[src/rtl/nd_2to1_arb.sv]
// nd_2to1_arb: two-input merge node. Each inbound channel (rcv0, rcv1) feeds
// its own message FIFO; an output FSM drains the FIFOs onto snd0 using either
// round-robin or fixed rcv0-first arbitration. All channels use a 4-phase
// req/ack handshake with fields held stable while req is high.
module nd_2to1_arb #(
    parameter int FSZ       = 4,
    parameter int ASZ       = 8,
    parameter int DSZ       = 16,
    parameter int RSZ       = 4,
    parameter int PRIO_MODE = 0
) (
    input  logic           i_clk,
    input  logic           reset,
    output logic           ready,
    output logic [ASZ-1:0] snd0_src,
    output logic [ASZ-1:0] snd0_dst,
    output logic [DSZ-1:0] snd0_dat,
    output logic [RSZ-1:0] snd0_red,
    output logic           snd0_req,
    input  logic           snd0_ack,
    input  logic [ASZ-1:0] rcv0_src,
    input  logic [ASZ-1:0] rcv0_dst,
    input  logic [DSZ-1:0] rcv0_dat,
    input  logic [RSZ-1:0] rcv0_red,
    input  logic           rcv0_req,
    output logic           rcv0_ack,
    input  logic [ASZ-1:0] rcv1_src,
    input  logic [ASZ-1:0] rcv1_dst,
    input  logic [DSZ-1:0] rcv1_dat,
    input  logic [RSZ-1:0] rcv1_red,
    input  logic           rcv1_req,
    output logic           rcv1_ack
);

    // Packed message layout: {src, dst, dat, red}
    localparam int MW = 2 * ASZ + DSZ + RSZ;
    // FSZ is a power of two, so PW-bit pointers wrap modulo FSZ by themselves
    localparam int PW = $clog2(FSZ);
    localparam int CW = $clog2(FSZ + 1);

    localparam logic [1:0] ST_IDLE = 2'd0;
    localparam logic [1:0] ST_SEND = 2'd1;
    localparam logic [1:0] ST_BUSY = 2'd2;

    logic [MW-1:0]  mem_r [2][FSZ];
    logic [PW-1:0]  head_r [2];
    logic [PW-1:0]  tail_r [2];
    logic [CW-1:0]  cnt_r [2];
    logic [MW-1:0]  msg_in_s [2];
    logic [MW-1:0]  head_msg_s;

    logic [1:0]     req_s;
    logic [1:0]     empty_s;
    logic [1:0]     full_s;
    logic [1:0]     push_s;
    logic [1:0]     pop_s;
    logic [1:0]     ack_r;
    logic           grant_s;
    logic           rr_ptr_r;
    logic           ready_r;
    logic [1:0]     state_r;

    logic [ASZ-1:0] src_r;
    logic [ASZ-1:0] dst_r;
    logic [DSZ-1:0] dat_r;
    logic [RSZ-1:0] red_r;
    logic           snd_req_r;

    assign ready    = ready_r;
    assign snd0_src = src_r;
    assign snd0_dst = dst_r;
    assign snd0_dat = dat_r;
    assign snd0_red = red_r;
    assign snd0_req = snd_req_r;
    assign rcv0_ack = ack_r[0];
    assign rcv1_ack = ack_r[1];

    // Pack inbound fields and derive per-FIFO empty/full flags
    always_comb begin
        msg_in_s[0] = {rcv0_src, rcv0_dst, rcv0_dat, rcv0_red};
        msg_in_s[1] = {rcv1_src, rcv1_dst, rcv1_dat, rcv1_red};
        req_s       = {rcv1_req, rcv0_req};
        empty_s     = 2'b00;
        full_s      = 2'b00;
        for (int n = 0; n < 2; n++) begin
            empty_s[n] = (cnt_r[n] == CW'(0));
            full_s[n]  = (cnt_r[n] == CW'(FSZ));
        end
    end

    // Arbiter: choose which FIFO to pop while the output FSM is idle
    always_comb begin
        grant_s = 1'b0;
        pop_s   = 2'b00;
        if (ready_r && (state_r == ST_IDLE)) begin
            if (!empty_s[0] && !empty_s[1]) begin
                if (PRIO_MODE != 0) begin
                    grant_s = 1'b0;
                end else begin
                    grant_s = rr_ptr_r;
                end
                pop_s = grant_s ? 2'b10 : 2'b01;
            end else if (!empty_s[0]) begin
                grant_s = 1'b0;
                pop_s   = 2'b01;
            end else if (!empty_s[1]) begin
                grant_s = 1'b1;
                pop_s   = 2'b10;
            end else begin
                grant_s = 1'b0;
                pop_s   = 2'b00;
            end
        end else begin
            grant_s = 1'b0;
            pop_s   = 2'b00;
        end
        head_msg_s = mem_r[grant_s][head_r[grant_s]];
    end

    // Push qualification: a full FIFO still accepts when it is popped this cycle
    always_comb begin
        push_s = 2'b00;
        for (int n = 0; n < 2; n++) begin
            push_s[n] = ready_r && req_s[n] && !ack_r[n] && (!full_s[n] || pop_s[n]);
        end
    end

    // FIFO pointers, occupancy and inbound acknowledge
    always_ff @(posedge i_clk or negedge reset) begin
        if (!reset) begin
            for (int n = 0; n < 2; n++) begin
                head_r[n] <= PW'(0);
                tail_r[n] <= PW'(0);
                cnt_r[n]  <= CW'(0);
            end
            ack_r <= 2'b00;
        end else begin
            for (int n = 0; n < 2; n++) begin
                if (push_s[n]) begin
                    tail_r[n] <= tail_r[n] + PW'(1);
                end
                if (pop_s[n]) begin
                    head_r[n] <= head_r[n] + PW'(1);
                end
                case ({push_s[n], pop_s[n]})
                    2'b10:   cnt_r[n] <= cnt_r[n] + CW'(1);
                    2'b01:   cnt_r[n] <= cnt_r[n] - CW'(1);
                    default: cnt_r[n] <= cnt_r[n];
                endcase
                if (push_s[n]) begin
                    ack_r[n] <= 1'b1;
                end else if (ack_r[n] && !req_s[n]) begin
                    ack_r[n] <= 1'b0;
                end else begin
                    ack_r[n] <= ack_r[n];
                end
            end
        end
    end

    // FIFO storage; contents need no reset because occupancy is cleared
    always_ff @(posedge i_clk) begin
        for (int n = 0; n < 2; n++) begin
            if (push_s[n]) begin
                mem_r[n][tail_r[n]] <= msg_in_s[n];
            end
        end
    end

    // Output FSM: load snd0 regs on grant, then run the outbound 4-phase handshake
    always_ff @(posedge i_clk or negedge reset) begin
        if (!reset) begin
            ready_r   <= 1'b0;
            state_r   <= ST_IDLE;
            rr_ptr_r  <= 1'b0;
            snd_req_r <= 1'b0;
            src_r     <= ASZ'(0);
            dst_r     <= ASZ'(0);
            dat_r     <= DSZ'(0);
            red_r     <= RSZ'(0);
        end else begin
            ready_r <= 1'b1;
            case (state_r)
                ST_IDLE: begin
                    if (pop_s != 2'b00) begin
                        {src_r, dst_r, dat_r, red_r} <= head_msg_s;
                        snd_req_r <= 1'b1;
                        rr_ptr_r  <= ~grant_s;
                        state_r   <= ST_SEND;
                    end
                end
                ST_SEND: begin
                    if (snd0_ack) begin
                        snd_req_r <= 1'b0;
                        state_r   <= ST_BUSY;
                    end
                end
                ST_BUSY: begin
                    if (!snd0_ack) begin
                        state_r <= ST_IDLE;
                    end
                end
                default: begin
                    snd_req_r <= 1'b0;
                    state_r   <= ST_IDLE;
                end
            endcase
        end
    end

endmodule

[config.mk]
export PLATFORM = ihp-sg13g2
export DESIGN_NAME = nd_2to1_arb
export DESIGN_NICKNAME = d
export VERILOG_FILES = /design/src/rtl/nd_2to1_arb.sv
export SDC_FILE = /design/constraint.sdc
export NUM_CORES = 1
export LEC_CHECK = 0
export BUFFER_PORTS_ARGS = -buffer_cell sg13g2_buf_2
export CORE_MARGIN = 18
export CORE_UTILIZATION = 50
export CTS_CLUSTER_DIAMETER = 200
export CTS_CLUSTER_SIZE = 4
export DETAILED_ROUTE_END_ITERATION = 6
export HOLD_SLACK_MARGIN = 0.05
export MAX_ROUTING_LAYER = Metal4
export PLACE_DENSITY_LB_ADDON = 0.08
export SLEW_MARGIN = 40
export SYNTH_ARGS = -nofsm -noshare
export SYNTH_HDL_FRONTEND = slang
export SYNTH_SLANG_ARGS = --single-unit
[constraint.sdc]
create_clock -name i_clk -period 1.5 [get_ports i_clk]
set_input_delay 0.225 -clock i_clk [delete_from_list [all_inputs] [get_ports i_clk]]
set_output_delay 0.225 -clock i_clk [all_outputs]
set_load 0.05 [all_outputs]
# Word-level counts from Yosys, hierarchy flattened
# Memories as Yosys holds them, arrays and structs flattened.
# Cells that the tools add are included.
# totals
ram_bits	288
reg_bits	57
out_inout_bits	40
input_bits	77
memories	1
# op_classes
n_lt_le_gt_ge	6
addsub	8
reduce_logical	33
n_mux	36
n_eq_ne	11
n_bitwise	6
# memory_table
memory	depth	width	rd	rd_clocked_by_memory_dff	wr	line	source
mem_r	2	144	1	0	2	45	logic [MW-1:0] mem_r [2][FSZ];
# op_table
operator	count
144-bit two-way mux	2
36-bit demux with 2-bit select	2
36-bit two-way mux	4
36-bit binary-select mux with 2-bit select	1
2-bit two-way mux	11
1-bit logical AND	12
1-bit two-way mux	12
3-bit one-hot mux with 2 select lines	2
2-bit nonzero test	5
3-bit >= comparator (second input constant)	3
2-bit inverter with 3-bit output	3
2-bit by 1-bit adder with 2-bit output (second input constant)	4
1-bit zero test	8
3-bit by 1-bit adder with 3-bit output (second input constant)	2
2-bit by 1-bit equality test with 1-bit output (second input constant)	3
2-bit equality test (second input constant)	3
3-bit equality test (second input constant)	2
3-bit zero test	2
3-bit by 1-bit less-than comparator with 1-bit output (second input constant)	2
2-bit one-hot mux with 3 select lines	1
3-bit AND reduction	2
3-bit by 1-bit subtractor with 3-bit output (second input constant)	2
2-bit inequality test (second input constant)	2
1-bit one-hot mux with 3 select lines	1
other kinds (7)	9

# Logic depth before layout (Yosys ltp)
# Gate-level depths: netlist (run 1).
# depth
ltp_word	13
mapped_depth	9
mapped_depth_nobuf	5

# Worst setup path before layout (run 1)
# No wires, ideal clock.
# synth_path
path_kind	register -> register
start	reg ready_r, in the netlist ready
end	reg dat_r[11], in the netlist snd0_dat[11]
path_stages_with_launch	9
period_less_slack_ps	1540
setup_slack_ps	-40
path_buffers	3
required_time_ps	1377
arrival_ps	1416
setup_ps	123
path_cell_list	dfrbpq_1 -> inv_1 -> or3_1 -> buf_2 -> nor3_2 -> buf_2 -> buf_2 -> mux2_1 -> mux2_1
# synth_via
elab_chain_len	10
word_cells_on_any_way	14
# synth_rtl
item	line	source
start: declaration	60	logic ready_r;
start signal: assignment	173	ready_r <= 1'b0;
start signal: assignment	182	ready_r <= 1'b1;
1-bit logical AND *	95	if (ready_r && (state_r == ST_IDLE)) begin
1-bit two-way mux	95	
1-bit inverter with 2-bit output (not written as such)	117	head_msg_s = mem_r[grant_s][head_r[grant_s]];
2-bit two-way mux (not written as such) (3 in a row)	117	
2-bit inverter with 3-bit output (not written as such)	117	
36-bit binary-select mux with 2-bit select	117	
36-bit two-way mux (not written as such) (2 in a row)	117	
end signal: assignment	186	{src_r, dst_r, dat_r, red_r} <= head_msg_s;
end: declaration	65	logic [DSZ-1:0] dat_r;
# Mark *: on every way between the ends. The rest lies on a longest branch, timed or not. The select of a mux whose other input is x is not followed.
# A chain may end at the register's enable or synchronous reset.

# Worst setup path in the final report (run 1)
# layout_path
start	reg ack_r[0]
end	reg cnt_r[5] (netlist bit)
# layout_via
elab_chain_len	5
word_cells_on_any_way	7
# layout_rtl
item	line	source
start: declaration	57	logic [1:0] ack_r;
start signal: indexed assignment	155	ack_r[n] <= ack_r[n];
1-bit zero test *	124	push_s[n] = ready_r && req_s[n] && !ack_r[n] && (!full_s[n] || pop_s[n]);
1-bit logical AND * (2 in a row)	124	
2-bit by 1-bit equality test with 1-bit output or 2-bit equality test (tied branches)	145	case ({push_s[n], pop_s[n]})
3-bit one-hot mux with 2 select lines or 2-bit nonzero test (tied branches)	-	
end signal: indexed assignment	146	2'b10: cnt_r[n] <= cnt_r[n] + CW'(1);
end signal: indexed assignment	147	2'b01: cnt_r[n] <= cnt_r[n] - CW'(1);
end signal: indexed assignment	148	default: cnt_r[n] <= cnt_r[n];
end: declaration	48	logic [CW-1:0] cnt_r [2];
# Mark *: on every way between the ends. The rest lies on a longest branch, timed or not.

==> results by group, run 1 <==
Power and ir drop
  • Cell leakage power: 1470 nW
  • Sw Share: 20.9%
  • Logic pwr share: 23.5%
  • Int Power: 0.0362 W
  • Peak supply drop: 0.0188 V
  • Register share of total power: 44.4%
  • Net switching power: 0.00954 W
  • Power density cells: 1190 nW/um^2
  • Clock share of power: 32.1%

Clock tree
  • Clock Latency Late Sink: 0.40 ns
  • CTS root buf: buf_8
  • Htree depth: 4
  • TritonCTS clock tree: built
  • Clock Tree Buf Depth: 3
  • CTS sink cnt: 345
  • Cts bufs inserted: 104
  • Worst-path clk slew: 0.02 ns

Drt
  • Wirelength, routed: 48700 um
  • Vias: 9065
  • WL/cell: 30.0 um
  • Starting DRC count in detailed routing: 325
  • Drt pass-1 iters: 4
  • ANT nets after route: 0
  • Via/cell ratio: 5.58
  • Remaining DRCs: 0

Timing
  • Fmax: 0.709 GHz
  • Worst-Margin Slew: 0.322 ns
  • Clk_skew: 0.00832 ns
  • Tmin final: 1.41 ns
  • Final hold violation count: 0
  • Sum Neg Setup Slack: 0 ns
  • Slew HR: 87.2%
  • Final Cycle Share: 94.0%
  • RSZ-0062 raised after global routing: true
  • Max-fanout violation count: 1
  • Final setup violation count: 0
  • Post-route worst setup slack: 0.0901 ns
  • Slew Limit Fails: 0

Worst setup path
  • CP Launch Type: register
  • Crit path required time: 1.78 ns
  • Critical path buffer and inverter count: 8
  • Most used cell, CP: buf_1
  • CP max-delay cell: dfrbpq_1
  • Worst path max stage delay: 0.19 ns
  • Worst-path cell chain: nand3b_1 -> buf_1 -> buf_1 -> buf_1 -> buf_1 -> buf_1 -> buf_1 -> buf_1 -> buf_1 -> nor2_1 -> o21ai_1 -> mux2_1 -> nor2b_1
  • Delay-heaviest family, CP: buffers and inverters
  • Critical Setup Path Class: reg -> reg
  • Worst path depth: 13
  • Crit path capture type: register
  • Critical path startpoint: ack_r[0]
  • Worst EP arrival: 1.69 ns
  • Worst-path maximum fanout: 3
  • Setup crit end: cnt_r[5]
  • Critical R2R Capture: cnt_r[5]
  • Reg2Reg Setup Slack: 0.09 ns
  • Worst R2R Path Depth: 13
  • R2R Path Start: ack_r[0]

Finish
  • Post-route insts no fill: 1624
  • Share of cells above drive strength 1: 20.4%
  • Nets: 1687
  • N_diodes: 0
  • Util after Layout: 69.0%
  • P&R area growth vs syn: 35.4%

Synthesis
  • Synthesized area: 28400 sq um
  • Distinct cells, synth: 31
  • Syn Inst Count: 944
  • Synth area leader: dfrbpq_1
  • Synth top area cells: dfrbpq_1, mux2_1, mux4_1
  • Yosys warnings: 1
  • Average size of a mapped cell: 30.1 sq um
  • Post-synth top area share: 59.4%
  • Seq/Total Area, Yosys: 59.4%
  • Yosys reg bits: 345

Floorplanning
  • Io pins: 117
  • Starting density of the core: 51.0%
  • Core ar.: 55800 sq um
  • DIE WIDTH: 275 um
  • Tap cells: 0
  • Die area: 75400 sq um
  • Die Height: 275 um
  • Rows: 62

Placement
  • Final GP Congestion: 0.603
  • Dpl ws: -0.110 ns
  • Post-DP HPWL: 34900 um
  • Placed insts: 1412
  • Port-buffer cells: 116

Flow run
  • Max Cap Viol: 0

GRT
  • Total GRT Usage: 11.6%
  • Global-route wire length before repair: 74200 um
  • Pin count of the biggest net entering global routing: 17
  • Gr ovfl total: 0
  • Initial antenna violation count: 0
  • Vias in the first global route: 10400

Outcome
  • Status: complete, but fails checks
  • Failing checks: fanout limit

Min path
  • Worst Hold Class: in -> async
-- per-stage QoR --
step | hold slack (ns) | cell area [sq um] | power [W]
finish | 0.154 | 38500 | 0.0457
global route | 0.132 | 38500 | 0.0474
CTS | 0.125 | 38300 | 0.0459
detailed placement | 0.292 | 31900 | 0.0310
global placement | 0.285 | 31900 | 0.0308
floorplan | 0.280 | 30500 | 0.0282
-- placed cells by master, fill, tap and decap left out, drive strengths merged, types with 8 or more instances in the layout --
cell type and count:
buf 382, mux2 365, dfrbpq 345, tiehi 289, dlygate4sd3 75, mux4 72
inv 16, nor3 14, nand2 9, o21ai 8, xnor2 8
-- logic make-up after synthesis --
group / share of synthesized area [%]
xor gates and xnor gates: 0.561
buffers and inverters: 4.69
and+or+nand+nor: 1.72
other: 0.0255
AOI/OAI and AO/OA: 0.650
muxes: 32.9
DFF: 59.4
-- synth_stat cells --
cell / instances
buf_8: 13
tiehi: 1
o21ai_1: 8
buf_16: 12
xor2_1: 3
nor3_2: 3
mux4_1: 72
nand2_1: 9
buf_2: 8
or2_1: 2
mux2_1: 365
nand4_1: 5
a21o_1: 2
and2_1: 3
a22oi_1: 2
or3_1: 2
nor4_1: 1
inv_1: 14
nand3b_1: 3
buf_1: 22
dfrbpq_1: 345
nor2b_1: 2
nor2_2: 1
nor3_1: 11
buf_4: 12
nand2b_1: 3
a221oi_1: 2
a21oi_1: 4
xnor2_1: 8
nand3_1: 1
nor2_1: 5
-- worst min path at each step --
stage | startpoint | end | slack (ns) | cells past startpoint
3_5_place_dp | snd0_req | snd0_req | 0.29 | 2
2_1_floorplan | cnt_r[4] | cnt_r[4] | 0.28 | 1
5_1_grt | reset | snd0_dst[6] | 0.13 | 1
4_1_cts | reset | snd0_dst[6] | 0.12 | 1
6_report | reset | snd0_dst[6] | 0.15 | 1
3_3_place_gp | snd0_req | snd0_req | 0.28 | 2
-- worst reg2reg max path: stages (launching register included) --
cell and delay [ns]:
dfrbpq_1 0.19, nand3b_1 0.16, buf_1 0.11, buf_1 0.07, buf_1 0.07, buf_1 0.07, buf_1 0.07, buf_1 0.06
buf_1 0.06, buf_1 0.08, nor2_1 0.06, o21ai_1 0.07, mux2_1 0.14, nor2b_1 0.09
-- layer usage --
layer   GRT usage [%]  wire, um  up-vias
Metal1              -         -     4923
Metal2           19.7     25600     4066
Metal3           14.3     22600       76
Metal4          0.141       501        0
Metal5              -         0        -
-- area by class of cell --
class	instances	area, sq um
multi-input cells	517	10200
flip-flops and latches	345	16900
fillers	2251	17300
tie cells	289	2100
clock buffers	118	5140
inverters	14	78.0
clock inverters	2	12.7
repair buffers	339	4020
-- timing repair --
action	in CTS	in global routing
resized for setup	1	14
setup buffers	1	16
pin swaps	1	5
hold buffers	75	0
endpoints found under the hold margin	285	0
endpoints found under the setup margin	34	299
-- sequential cells by signal (all words and copies together) (netlist names), 4 cells and up --
signal / count
mem_r: 288
snd0_dat: 16
snd0_dst: 8
snd0_src: 8
cnt_r: 6
head_r: 4
snd0_red: 4
tail_r: 4
-- power groups by stage --
stage | registers, W | clock network [W] | logic, W
final | 0.0203 | 0.0147 | 0.0108
after global routing | 0.0207 | 0.0152 | 0.0115
after CTS | 0.0203 | 0.0147 | 0.0108
after detailed placement | 0.0204 | 0 | 0.0106
after global placement | 0.0203 | 0 | 0.0105
after floorplan | 0.0205 | 0 | 0.00771
(Power assumes the default switching activity.)
==> run 2, diff against run 1 <==
- ABC_AREA: default -> 1
==> results by group, run 2 <==
Outcome
  • Status: complete, but fails checks
  • Failing checks: fanout limit, setup timing

Worst setup path
  • Worst path max stage delay: 0.19 ns (about the same)
  • Worst-path maximum fanout: 2 (-1)
  • Crit path required time: 1.78 ns (about the same)
  • Critical Setup Path Class: reg -> reg
  • Worst-path cell chain: nor2_2 -> inv_2 -> buf_1 -> buf_1 -> buf_1 -> buf_1 -> buf_1 -> buf_1 -> buf_1 -> buf_1 -> buf_1 -> buf_1 -> buf_1 -> buf_1 -> buf_1 -> buf_1 -> buf_1 -> buf_2 -> nand2_2 -> a21oi_2
  • Critical path buffer and inverter count: 17 (+9)
  • CP Launch Type: register
  • Most used cell, CP: buf_1
  • Delay-heaviest family, CP: buffers and inverters
  • CP max-delay cell: dfrbpq_2
  • Crit path capture type: register
  • Worst EP arrival: 1.88 ns (+0.19 ns)

Timing
  • Max-fanout violation count: 1 (unchanged)
  • RSZ-0062 raised after global routing: true
  • Post-route worst setup slack: -0.107 ns (-0.197 ns)
  • Fmax: 0.622 GHz (-12%)
  • Final setup violation count: 18 (+18)
  • Final Cycle Share: 107% (+13 points)
  • Slew HR: 89.2% (+2.1 points)
  • Sum Neg Setup Slack: -0.409 ns (-0.409 ns)
  • Tmin final: 1.61 ns (+0.197 ns)
  • Final hold violation count: 0 (unchanged)
  • Worst-Margin Slew: 0.270 ns (-0.0515 ns)
  • Slew Limit Fails: 0 (unchanged)
  • Hold Slack: 0.0773 ns (-0.0768 ns)
  • Clk_skew: 0.00872 ns (+0.000399 ns)

Synthesis
  • Yosys warnings: 1 (unchanged)
  • Main flop type after synthesis: dfrbpq_1
  • Synthesized area: 30100 sq um (+5.7%)
  • Most common cell in the synthesized netlist: nand2_1
  • Syn Inst Count: 1886 (+100%)
  • Distinct cells, synth: 27 (-13%)
  • Synth area leader: dfrbpq_1
  • Post-synth top area share: 56.2% (-3.2 points)
  • Synth top area cells: dfrbpq_1, nand2_1, o21ai_1
  • Average size of a mapped cell: 15.9 sq um (-47%)
  • Leading cell types by count after synthesis: nand2_1, dfrbpq_1, o21ai_1
  • Seq/Total Area, Yosys: 56.2% (-3.2 points)
  • Yosys reg bits: 345 (unchanged)

Flow run
  • Max Cap Viol: 0 (unchanged)

Finish
  • Commonest non-fill, non-tap cell in the layout: nand2_1
  • Nets: 2694 (+60%)
  • Largest register FFs: 288 (unchanged)
  • N_diodes: 0 (unchanged)
  • Most frequent cells in the layout: nand2_1, dfrbpq_1, o21ai_1, tiehi, nand3_1
  • Share of cells above drive strength 1: 17.7% (-2.6 points)
  • Util after Layout: 69.5% (+0.51 points)
  • Post-route insts no fill: 2626 (+62%)
  • P&R area growth vs syn: 36.9%

Placement
  • Placed insts: 2424 (+72%)
  • Dpl ws: -0.0566 ns (+0.0534 ns)
  • Post-DP HPWL: 51200 um (+47%)
  • Final GP Congestion: 0.595 (-1.4%)
  • Port-buffer cells: 116 (unchanged)

Floorplanning
  • Tap cells: 0 (unchanged)
  • Die area: 79100 sq um (+5.0%)
  • Die Height: 281 um (+2.5%)
  • Starting density of the core: 50.8% (-0.19 points)
  • Rows: 64 (+3.2%)
  • Io pins: 117 (unchanged)
  • Core ar.: 59200 sq um (+6.1%)
  • DIE WIDTH: 281 um (+2.5%)

Power and ir drop
  • Peak supply drop: 0.0255 V (+35%)
  • Cell leakage power: 1480 nW (+0.40%)
  • Power density cells: 1150 nW/um^2 (-3.5%)

Drt
  • Drt pass-1 iters: 5 (+1)
  • Starting DRC count in detailed routing: 675 (+110%)
  • WL Metal2: 33700 um (+32%)
  • ANT nets after route: 0 (unchanged)
  • Total length of routed Metal3 wires: 33300 um (+47%)
  • Max layer used: Metal4
  • WL/cell: 26.2 um (-13%)
  • Vias: 14700 (+62%)
  • Via/cell ratio: 5.58 (about the same)
  • Metal4 wire length: 1910 um (+280%)
  • Remaining DRCs: 0 (unchanged)
  • Wirelength, routed: 68900 um (+41%)

GRT
  • Global-route wire length before repair: 104000 um (+40%)
  • Total GRT Usage: 15.4% (+3.8 points)
  • Vias in the first global route: 15100 (+46%)
  • Pin count of the biggest net entering global routing: 17 (unchanged)
  • Gr ovfl total: 0 (unchanged)
  • Initial antenna violation count: 0 (unchanged)

Clock tree
  • Clock Tree Buf Depth: 3 (unchanged)
  • Cts bufs inserted: 104 (unchanged)
  • CTS sink cnt: 345 (unchanged)
  • CTS root buf: buf_8
  • Clock Latency Late Sink: 0.41 ns (about the same)
  • Worst-path clk slew: 0.02 ns (about the same)
  • Htree depth: 4 (unchanged)
  • TritonCTS clock tree: built

Min path
  • Worst Hold Class: in -> reg
run 2: cells by family after synthesis:
logic type / synth area share (%)
other: 0.0241
and+or+nand+nor: 21.9
xor gates and xnor gates: 0.434
AOI/OAI and AO/OA: 13.5
buffers and inverters: 7.87
DFF: 56.2
run 2: path summary, 6_finish.rpt:
kind	end	slack (ns)	cells past startpoint	from
max in group asynchronous	ready	0.96	3	reset
min reg2reg	mem_r[0][141]	0.29	2	mem_r[0][141]
min in group asynchronous	snd0_dat[7]	0.11	1	reset
max	state_r[1]	-0.11	20	state_r[1]
max reg2reg	state_r[1]	-0.11	20	state_r[1]
min	mem_r[1][107]	0.08	3	rcv1_src[7]
run 2: through the flow:
step	instance area, sq um	power (W)
2_1_floorplan	32200	0.0269
3_3_place_gp	34200	0.0306
3_5_place_dp	34200	0.0309
4_1_cts	40300	0.0460
5_1_grt	41200	0.0492
6_report	41200	0.0472
run 2: power by group:
group | internal (W) | switching, W
Combinational | 0.00513 | 0.00747
Sequential | 0.0182 | 0.00167
Clock | 0.0108 | 0.00388
Total | 0.0341 | 0.0130
run 2: what timing repair did:
item,CTS,global route
hold buffers,43,1
setup buffers,12,33
endpoints found under the hold margin,120,1
endpoints found under the setup margin,40,163
gates resized for setup,28,133
pin swaps,4,25
run 2: final cells by class:
cell class              instances  area, sq um
fillers                      2726        18100
flip-flops and latches        345        16900
multi-input cells            1300        11100
repair buffers                484         5430
clock buffers                 113         5100
tie cells                     289         2100
inverters                      93          544
clock inverters                 2         12.7
run 2: routing by layer:
layer / global-route usage [%] / up-vias
Metal1: - / 7719
Metal2: 25.0 / 6653
Metal3: 19.9 / 293
Metal4: 0.179 / 0
Metal5: - / -
run 2: tightest hold or removal path: cells and delay by family:
| kind | cells | cell delay (ns) |
|---|---|---|
| buf+inv | 2 | 0.14 |
| compound gates | 1 | 0.08 |
==> run 3, diff against run 2 <==
- HOLD_SLACK_MARGIN: 0.05 -> 0.03
- clock period: 1.5 -> 1.3 ns (I/O delays scaled with it)
==> results by group, run 3 (synthesis gave the netlist of run 2 again) <==
Outcome
  • Status: complete, but fails checks
  • Failing checks: fanout limit, setup timing

Timing
  • Slew HR: 90.1% (+0.87 points)
  • Fmax: 0.662 GHz (+6.4%)
  • Final hold violation count: 0 (unchanged)
  • RSZ-0062 raised after global routing: true
  • Worst-Margin Slew: 0.248 ns (-0.0219 ns)
  • Max-fanout violation count: 1 (unchanged)
  • Tmin final: 1.51 ns (-0.0970 ns)
  • Final setup violation count: 302 (+284)
  • Post-route worst setup slack: -0.210 ns (-0.103 ns)
  • Final Cycle Share: 116% (+9.0 points)
  • Slew Limit Fails: 0 (unchanged)
  • Clk_skew: 0.0128 ns (+0.00404 ns)
  • Sum Neg Setup Slack: -20.52 ns (-20.11 ns)

Drt
  • Starting DRC count in detailed routing: 757 (+12%)
  • Max layer used: Metal4
  • ANT nets after route: 0 (unchanged)
  • Via/cell ratio: 5.71 (+2.3%)
  • WL Metal2: 37000 um (+9.8%)
  • Drt pass-1 iters: 5 (unchanged)
  • Metal4 wire length: 2620 um (+37%)
  • WL/cell: 27.7 um (+5.4%)
  • Vias: 15300 (+4.2%)
  • Remaining DRCs: 0 (unchanged)
  • Wirelength, routed: 74000 um (+7.4%)
  • Total length of routed Metal3 wires: 34400 um (+3.3%)

Worst setup path
  • CP max-delay cell: dfrbpq_1
  • Delay-heaviest family, CP: simple AND/OR/NAND/NOR gates
  • Worst EP arrival: 1.80 ns (-0.08 ns)
  • R2R Path Start: cnt_r[3]
  • Critical Setup Path Class: reg -> reg
  • Worst R2R Path Depth: 14 (-30%)
  • Crit path required time: 1.59 ns (-0.19 ns)
  • Critical R2R Capture: snd0_dst[3]
  • Most used cell, CP: nand2_1
  • Reg2Reg Setup Slack: -0.21 ns (-0.10 ns)
  • Crit path capture type: register
  • Worst-path cell chain: nor2_2 -> nand2_2 -> nand2_2 -> nand3_1 -> buf_4 -> nand2_2 -> buf_4 -> buf_2 -> nand3_1 -> nand2_1 -> nand3_1 -> nand2_1 -> nand2_1 -> nand2_1
  • Worst-path maximum fanout: 6 (+4)
  • Critical path buffer and inverter count: 3 (-14)
  • CP Launch Type: register
  • Worst path max stage delay: 0.17 ns (-0.02 ns)

Min path
  • Min-delay src: rcv1_dat[15]
  • Worst Hold Class: in -> reg
  • Hold EP: mem_r[1][19]
  • Hold Path Depth: 3 (unchanged)

Finish
  • Share of cells above drive strength 1: 24.2% (+6.5 points)
  • N_diodes: 0 (unchanged)
  • Most frequent cells in the layout: nand2_1, dfrbpq_1, o21ai_1, tiehi, nand3_1
  • P&R area growth vs syn: 51.6%
  • Nets: 2740 (+1.7%)
  • Commonest non-fill, non-tap cell in the layout: nand2_1
  • Multi-input logic area: 11300 sq um (+2.4%)
  • Register area: 16900 sq um (about the same)
  • Largest register FFs: 288 (unchanged)
  • Filler cells: 2263 (-17%)

Floorplanning
  • Die Height: 281 um (unchanged)
  • Tap cells: 0 (unchanged)
  • DIE WIDTH: 281 um (unchanged)
  • Io pins: 117 (unchanged)
  • Starting density of the core: 50.8% (unchanged)
  • Rows: 64 (unchanged)
  • Core ar.: 59200 sq um (unchanged)
  • Die area: 79100 sq um (unchanged)

GRT
  • Gr ovfl total: 0 (unchanged)
  • Vias in the first global route: 15400 (+1.6%)
  • Global-route wire length before repair: 107000 um (+2.9%)
  • Initial antenna violation count: 0 (unchanged)
  • Pin count of the biggest net entering global routing: 17 (unchanged)
  • Total GRT Usage: 15.8% (+0.43 points)

Placement
  • Port-buffer cells: 116 (unchanged)
  • Post-DP HPWL: 51500 um (+0.69%)
  • Final GP Congestion: 0.593 (-0.29%)

Clock tree
  • CTS sink cnt: 345 (unchanged)
  • Clock Latency Late Sink: 0.41 ns (about the same)
  • TritonCTS clock tree: built
  • Htree depth: 4 (unchanged)
  • Worst-path clk slew: 0.02 ns (about the same)
  • CTS root buf: buf_8
  • Clock Tree Buf Depth: 3 (unchanged)
  • Cts bufs inserted: 104 (unchanged)

Power and ir drop
  • Peak supply drop: 0.0593 V (+130%)
  • Cell leakage power: 1340 nW (-9.1%)
  • Power density cells: 1240 nW/um^2 (+8.6%)
  • PnR Total Power: 0.0567 W (+20%)

Flow run
  • Max Cap Viol: 0 (unchanged)
## run 3: cell types whose count changed in the layout (fill, tap and decap cells not counted), sizes merged
cell	delta
buf	+34
dlygate4sd3	+16
## run 3: stage by stage
step,cells,hold WS [ns],worst slack (ns),area (sq um),util (%)
6_report,2676,0.0470,-0.210,45600,77.0
5_1_grt,2676,0.0269,-0.296,45600,77.0
2_1_floorplan,2174,0.268,0.0202,32200,-
4_1_cts,2666,0.0304,-0.123,43600,73.6
3_3_place_gp,2456,0.277,-0.157,35400,59.8
3_5_place_dp,2456,0.279,-0.158,35400,59.8
## run 3: power breakdown
part           internal (W)  switching (W)  total, W
sequential           0.0210        0.00210    0.0231
clock                0.0125        0.00453    0.0171
combinational       0.00754        0.00904    0.0166
## run 3: area by class of cell
class | instances | share of cell area [%]
sequential | 345 | 37.1
multi-input combinational | 1300 | 24.9
timing repair buffer | 530 | 21.0
clock buffer | 117 | 11.3
tie | 289 | 4.60
inverter | 93 | 1.18
clock inverter | 2 | 0.0279
## run 3: routing by layer
metal / vias to the layer above / GRT usage [%]
Metal2: 7005 / 26.2
Metal1: 7827 / -
Metal4: 0 / 0.298
Metal3: 451 / 19.9
Metal5: - / -
## run 3: worst register-to-register path: cells and delay by family, from the launching register on
kind / cells / stage delay, ns
AND/OR/NAND/NOR: 11 / 0.83
buffers and inverters: 3 / 0.37
flip-flops: 1 / 0.17
## run 3: worst max-delay path by stage
stage | start | to | slack, ns | depth (start not counted)
floorplan | ready | snd0_dat[11] | 0.02 | 14
global placement | state_r[0] | mem_r[1][64] | -0.16 | 13
detailed placement | state_r[0] | mem_r[1][44] | -0.16 | 13
CTS | state_r[1] | snd0_dat[10] | -0.12 | 15
global route | cnt_r[3] | snd0_dst[3] | -0.30 | 14
finish | cnt_r[3] | snd0_dst[3] | -0.21 | 14
## run 3: repair_timing
| action | CTS | global route |
|---|---|---|
| pin swaps | 28 | 44 |
| endpoints found under the setup margin | 300 | 332 |
| hold buffers | 56 | 4 |
| setup buffers | 38 | 20 |
| hold endpoints to repair | 171 | 6 |
| cloned | 0 | 0 |
| gates resized for setup | 215 | 215 |
